### config.mk
export PLATFORM = asap7
export DESIGN_NAME = cell_read_scheduler
export DESIGN_NICKNAME = d
export VERILOG_FILES = /design/src/rtl/cell_read_scheduler.sv
export SDC_FILE = /design/constraint.sdc
export NUM_CORES = 1
export LEC_CHECK = 0
export BUFFER_PORTS_ARGS = -buffer_cell BUFx2_ASAP7_75t_R
export CORE_ASPECT_RATIO = 1.75
export CORE_MARGIN = 1
export CORE_UTILIZATION = 30
export CORNER = WC
export DETAILED_ROUTE_END_ITERATION = 10
export SYNTH_ARGS = -nofsm -noshare
export SYNTH_HDL_FRONTEND = slang
export SYNTH_SLANG_ARGS = --single-unit
export TNS_END_PERCENT = 30
### constraint.sdc
# times in ps, capacitances in fF
create_clock -name clk -period 720 [get_ports clk]
set_input_delay 36 -clock clk [delete_from_list [all_inputs] [get_ports clk]]
set_output_delay 36 -clock clk [all_outputs]
set_load 10 [all_outputs]
### src/rtl/cell_read_scheduler.sv
// -----------------------------------------------------------------------------
// cell_read_scheduler
//
// Per-output-port dequeue scheduler for the shared cell buffer. Each output
// queue is a linked list in the buffer; this block keeps the head pointer and
// cell count of every queue, picks one ready, non-empty queue per cycle,
// drives the buffer read, and follows the list by capturing the next-cell
// pointer the buffer returns one cycle after each read.
//
// Build option:
//   SCHED_STRICT_PRIO_EN  defined   -> fixed priority, lowest eligible port wins
//                         undefined -> round-robin starting after the last grant
//
// Ports:
//   clk          clock, all state on rising edge
//   rst          synchronous active-high reset
//   enq_valid    accepted buffer write linked to queue enq_port this cycle
//   enq_port     destination queue of the enqueued cell
//   enq_addr     buffer address of the enqueued cell
//   port_ready   bit p: output p can accept a cell
//   rd_en        buffer read enable (combinational, zero-cycle grant)
//   rd_addr      buffer read address = head of the granted queue
//   next_ptr     next-cell pointer from the buffer, valid the cycle after rd_en
//   cell_valid   buffer read data valid (registered rd_en)
//   cell_port    output port owning the current read data
//   queue_empty  bit p: queue p holds no cells
// -----------------------------------------------------------------------------
module cell_read_scheduler #(
  parameter int nbrOfPorts   = 4,
  parameter int addresses    = 32,
  parameter int addressWidth = $clog2(addresses)
) (
  input  logic                          clk,
  input  logic                          rst,
  input  logic                          enq_valid,
  input  logic [$clog2(nbrOfPorts)-1:0] enq_port,
  input  logic [addressWidth-1:0]       enq_addr,
  input  logic [nbrOfPorts-1:0]         port_ready,
  output logic                          rd_en,
  output logic [addressWidth-1:0]       rd_addr,
  input  logic [addressWidth-1:0]       next_ptr,
  output logic                          cell_valid,
  output logic [$clog2(nbrOfPorts)-1:0] cell_port,
  output logic [nbrOfPorts-1:0]         queue_empty
);

  localparam int PW = $clog2(nbrOfPorts);
  localparam int CW = $clog2(addresses + 1);
  localparam logic [CW-1:0] CNT_ZERO = {CW{1'b0}};
  localparam logic [CW-1:0] CNT_ONE  = {{(CW-1){1'b0}}, 1'b1};

  // EMPTY: no cells; ARMED: cells queued, head valid; PTR_WAIT: head was just
  // read and its successor pointer is arriving on next_ptr this cycle.
  typedef enum logic [1:0] {
    Q_EMPTY    = 2'd0,
    Q_ARMED    = 2'd1,
    Q_PTR_WAIT = 2'd2
  } q_state_e;

  q_state_e                st_q        [nbrOfPorts];
  q_state_e                st_d        [nbrOfPorts];
  logic [addressWidth-1:0] head_q      [nbrOfPorts];
  logic [addressWidth-1:0] head_d      [nbrOfPorts];
  logic [CW-1:0]           count_q     [nbrOfPorts];
  logic [CW-1:0]           count_d     [nbrOfPorts];
  logic [addressWidth-1:0] byp_addr_q  [nbrOfPorts];
  logic [addressWidth-1:0] byp_addr_d  [nbrOfPorts];
  logic [nbrOfPorts-1:0]   byp_valid_q;
  logic [nbrOfPorts-1:0]   byp_valid_d;

  logic                    cell_valid_q;
  logic [PW-1:0]           cell_port_q;

  logic [nbrOfPorts-1:0]   elig_s;
  logic [nbrOfPorts-1:0]   gnt_vec_s;
  logic [nbrOfPorts-1:0]   enq_vec_s;
  logic                    gnt_any_s;
  logic [PW-1:0]           gnt_port_s;

  // Eligibility, per-port grant/enqueue decode and empty flags.
  always_comb begin
    for (int p = 0; p < nbrOfPorts; p++) begin
      elig_s[p]      = port_ready[p] & (st_q[p] == Q_ARMED);
      gnt_vec_s[p]   = rd_en & (gnt_port_s == PW'(p));
      enq_vec_s[p]   = enq_valid & (enq_port == PW'(p));
      queue_empty[p] = (count_q[p] == CNT_ZERO);
    end
  end

`ifdef SCHED_STRICT_PRIO_EN
  // Fixed priority: scanning downwards lets the lowest eligible index win.
  always_comb begin
    gnt_any_s  = 1'b0;
    gnt_port_s = {PW{1'b0}};
    for (int i = nbrOfPorts - 1; i >= 0; i--) begin
      gnt_any_s  = gnt_any_s | elig_s[i];
      gnt_port_s = elig_s[i] ? PW'(i) : gnt_port_s;
    end
  end
`else
  logic [PW-1:0] rr_last_q;

  // Round-robin: candidates rr_last+1 .. rr_last+N (mod N, power of two).
  // Scanning from the farthest candidate back lets the nearest one win.
  always_comb begin
    gnt_any_s  = 1'b0;
    gnt_port_s = {PW{1'b0}};
    for (int k = nbrOfPorts; k >= 1; k--) begin
      gnt_any_s  = gnt_any_s | elig_s[rr_last_q + PW'(k)];
      gnt_port_s = elig_s[rr_last_q + PW'(k)] ? (rr_last_q + PW'(k)) : gnt_port_s;
    end
  end

  // Round-robin pointer: remembers the most recently granted port.
  always_ff @(posedge clk) begin
    if (rst) begin
      rr_last_q <= PW'(nbrOfPorts - 1);
    end else if (gnt_any_s) begin
      rr_last_q <= gnt_port_s;
    end else begin
      rr_last_q <= rr_last_q;
    end
  end
`endif

  // Buffer read port; grants are suppressed while reset is asserted.
  assign rd_en   = gnt_any_s & ~rst;
  assign rd_addr = rd_en ? head_q[gnt_port_s] : {addressWidth{1'b0}};

  // Per-queue next state: pointer follow, count update, bypass capture.
  always_comb begin
    for (int p = 0; p < nbrOfPorts; p++) begin
      head_d[p]      = head_q[p];
      count_d[p]     = count_q[p];
      byp_valid_d[p] = byp_valid_q[p];
      byp_addr_d[p]  = byp_addr_q[p];
      st_d[p]        = st_q[p];

      // Successor of the cell read last cycle: a cell linked while its
      // predecessor was being read wins over the stale next_ptr.
      if (st_q[p] == Q_PTR_WAIT) begin
        if (byp_valid_q[p]) begin
          head_d[p]      = byp_addr_q[p];
          byp_valid_d[p] = 1'b0;
        end else if (count_q[p] != CNT_ZERO) begin
          head_d[p] = next_ptr;
        end else begin
          head_d[p] = head_q[p];
        end
      end else begin
        head_d[p] = head_q[p];
      end

      if (gnt_vec_s[p]) begin
        if (enq_vec_s[p]) begin
          // Read and enqueue cancel; if the read drains the last cell, the
          // new cell's address is not yet in next_ptr, so keep it aside.
          count_d[p] = count_q[p];
          if (count_q[p] == CNT_ONE) begin
            byp_valid_d[p] = 1'b1;
            byp_addr_d[p]  = enq_addr;
          end else begin
            byp_valid_d[p] = byp_valid_q[p];
          end
        end else begin
          count_d[p] = count_q[p] - CNT_ONE;
        end
      end else if (enq_vec_s[p]) begin
        count_d[p] = count_q[p] + CNT_ONE;
        // Empty queue (idle or waiting on a drained pointer): new cell is head.
        head_d[p]  = (count_q[p] == CNT_ZERO) ? enq_addr : head_d[p];
      end else begin
        count_d[p] = count_q[p];
      end

      if (gnt_vec_s[p]) begin
        st_d[p] = Q_PTR_WAIT;
      end else if (count_d[p] == CNT_ZERO) begin
        st_d[p] = Q_EMPTY;
      end else begin
        st_d[p] = Q_ARMED;
      end
    end
  end

  // Per-queue state registers.
  always_ff @(posedge clk) begin
    if (rst) begin
      for (int p = 0; p < nbrOfPorts; p++) begin
        st_q[p]       <= Q_EMPTY;
        head_q[p]     <= {addressWidth{1'b0}};
        count_q[p]    <= CNT_ZERO;
        byp_addr_q[p] <= {addressWidth{1'b0}};
      end
      byp_valid_q <= {nbrOfPorts{1'b0}};
    end else begin
      for (int p = 0; p < nbrOfPorts; p++) begin
        st_q[p]       <= st_d[p];
        head_q[p]     <= head_d[p];
        count_q[p]    <= count_d[p];
        byp_addr_q[p] <= byp_addr_d[p];
      end
      byp_valid_q <= byp_valid_d;
    end
  end

  // Read-data qualifiers, aligned with the buffer's one-cycle read latency.
  always_ff @(posedge clk) begin
    if (rst) begin
      cell_valid_q <= 1'b0;
      cell_port_q  <= {PW{1'b0}};
    end else if (rd_en) begin
      cell_valid_q <= 1'b1;
      cell_port_q  <= gnt_port_s;
    end else begin
      cell_valid_q <= 1'b0;
      cell_port_q  <= cell_port_q;
    end
  end

  assign cell_valid = cell_valid_q;
  assign cell_port  = cell_port_q;

endmodule

==> impl_metrics.csv <==
group,metric,value,unit
run_status,status,"finished, final reports clean",
yosys,synth_seq_area_share,31.7,%
timing,post-route-period-util,93.1,%
yosys,yosys.area.top_type,"DFFHQNx1",
critical_path,endpoint,"rd_addr[0]",
clock_network,clock_latency,97,ps
timing,max_freq,1.49,GHz
yosys,synthesis.nets,623,
routing,vias_per_cell,6.71,
floorplanning,ios,32,
critical_path,rr_startpoint,"st_q[1][0]",
yosys,synth_seq_cells,81,
yosys,ys_warn_count,1,
power_and_ir_drop,p_per_area,4800,nW/um2
clock_network,numCtsBuffers,9,
floorplanning,core,244,um2
timing,hold_viol_final,0,
timing,setup_viol,0,
power_and_ir_drop,leakage,1040,nW
timing,rsz0062_at_grt,"no",
clock_network,clockBufferDepth,2,
critical_path,crit_path_end_kind,"primary output",
critical_path,startpoint_type,"register",
cells_and_area,post_route_cells_drive_above_1_share,35.4,%
placement,gp_congestion,0.522,
yosys,synth.distinct_cells,39,
yosys,ys.flop_type,"DFFHQNx1",
clock_network,cts_setup_buffers,0,
timing,final.setup.tns,0,ps
timing,relSlewSlack,31.0,%
yosys,synthArstFlopShare,0,%
yosys,synth_top_cell_area_share,31.7,%
critical_path,cp_max_fo,20,
timing,finalWorstSetupSlack,50.0,ps
timing,worst_pin_slew,221,ps
cells_and_area,flow.area_growth_from_synthesis,5.89,%
clock_network,path_clk_slew,38,ps
cells_and_area,antenna_cells,0,
grt,grt_pass1_wl,2430,um
timing,final_max_slew_viol_count,0,
yosys,syn_area,74.5,um2
critical_path,r2r_cells,9,
power_and_ir_drop,peakVddDrop,1120,uV
timing,fin_crit,670,ps
floorplanning,dieHeight,22.8,um
critical_path,worst-setup-path-type,"register to primary output",
clock_network,ctsHoldBuffers,1,
critical_path,r2r_slack,84,ps
critical_path,worst_ep_required_time,684,ps
placement,hpwl,1200,um
floorplanning,die-area,318,um2
yosys,avgSynthCellArea,0.123,um2
floorplanning,rows,76,
cells_and_area,nNetsFinal,619,
routing,drt-pass1-iter-count,4,
placement,dpl_worst_slack,87.9,ps
floorplanning,start_util,30.6,%
routing,avgRoutedWirePerCell,2.09,um
placement,port_buffers,31,
routing,drtIter0Drc,88,
grt,grtUsageTotal,6.14,%
floorplanning,die_width,13.9,um
cells_and_area,fillCellCount,1151,
clock_network,cts_resized,0,
routing,vias,5076,
routing,routed_wl,1580,um
clock_network,cts_tree,"done",
clock_network,cts.sink_count,81,
critical_path,r2r_end,"count_q[1][4]",
timing,skew,6.57,ps
grt,grt_max_degree,66,
routing,drtAntennaViolNets,0,
yosys,synth.most_common_cell,"DFFHQNx1",
clock_network,root_buffer,"BUFx4",
routing,drcViolationCount,0,
run,max_cap_violations,0,
critical_path,startpoint,"st_q[3][0]",
critical_path,critPathArrivalTime,634,ps
worst_hold_path,min_from,"enq_addr[4]",
yosys,syn_inst,604,
clock_network,htree_levels,3,
grt,overflow,0,
yosys,synth_top_cells_by_area,"DFFHQNx1 (32%), OA211x2 (8.9%), AND3x1 (6.8%)",
yosys,synthTopCellsByCount,"DFFHQNx1 (81), INVx1 (74), AND3x1 (58)",
grt,first_global_vias,4641,
worst_hold_path,hp-class,"input pin to register",
stage by stage:
step | cells | utilization [%] | hold slack (ps) | power [mW] | cell area [um2]
floorplan | 604 | - | 72.2 | 0.295 | 74.5
global placement | 739 | 31.6 | 77.5 | 0.315 | 77.0
detailed placement | 739 | 31.6 | 77.7 | 0.316 | 77.0
CTS | 756 | 32.3 | 3.03 | 0.380 | 78.8
global route | 757 | 32.4 | 0.258 | 0.393 | 78.9
finish | 757 | 32.4 | 9.35 | 0.379 | 78.9
where the power goes:
group	total, mW	internal [mW]	leakage, nW	switching (mW)
clock network	0.0667	0.0305	27.7	0.0362
registers	0.141	0.126	209	0.0140
logic	0.171	0.0704	802	0.100
total	0.379	0.227	1040	0.150
cell families (layout without fill, tap and decap cells):
family	after synthesis	in the layout	share of synthesized area, %
buffers and inverters	128	129	10.5
XOR/XNOR	20	20	4.35
flip-flops	81	81	31.7
AO/OA/AOI/OAI	175	175	28.5
AND/OR/NAND/NOR	200	200	25.0
sequential cells by signal (all words and copies together) (netlist names):
| name | cells |
|---|---|
| st_q | 8 |
| head_q | 20 |
| byp_valid_q | 4 |
| byp_addr_q | 20 |
| cell_port | 2 |
| count_q | 24 |
| cell_valid | 1 |
| rr_last_q | 2 |
worst max-delay path, stage by stage, from the launching register on:
cell,delay (ps)
DFFHQNx1,98
INVx2,23
AO33x2,75
OA211x2,84
BUFx2,77
NAND2x1,39
OA211x2,45
OA21x2,32
BUFx2,56
cells in the final DEF, fill, tap and decap left out, types with 3 or more instances in the layout:
cell,count
NOR2x1,10
OA21x2,36
OA211x2,57
AO21x1,18
DFFHQNx1,81
AND4x1,7
BUFx2,39
AND2x2,32
XNOR2x2,16
OR5x1,6
BUFx4f,3
OR4x1,6
AOI211x1,21
INVx1,73
OAI21x1,6
AOI21x1,17
AO32x1,6
OR2x2,5
BUFx4,9
AO221x1,3
AO22x1,3
OR3x1,21
AND3x1,58
NAND2x1,47
cell type report:
type                            count  area, um2  area share [%]
Clock buffer                       15       1.62            2.05
Clock inverter                      1     0.0729          0.0924
Inverter                           75       3.31            4.20
Multi-Input combinational cell    395       43.0            54.6
Sequential cell                    81       23.6            30.0
Tap cell                          152       4.43            5.62
Timing Repair Buffer               38       2.78            3.53
worst min path at each step:
stage	slack, ps	cells after the start	endpoint
2_1_floorplan	72	2	head_q[2][4]
3_3_place_gp	77	1	cell_port[1]
3_5_place_dp	78	1	cell_port[1]
4_1_cts	3	2	byp_addr_q[3][3]
5_1_grt	0.3	2	byp_addr_q[1][4]
6_report	9	2	byp_addr_q[1][4]
routing by layer:
metal / wire length [um] / up-vias / track usage [%]
M6: 0 / 0 / 0
M2: 559 / 2814 / 11.2
M4: 65 / 27 / 1.59
M7: 0 / - / 0
M1: - / 2097 / -
M5: 37 / 0 / 2.00
M3: 917 / 138 / 14.6
Note: power is estimated with default switching activity, not from simulation.
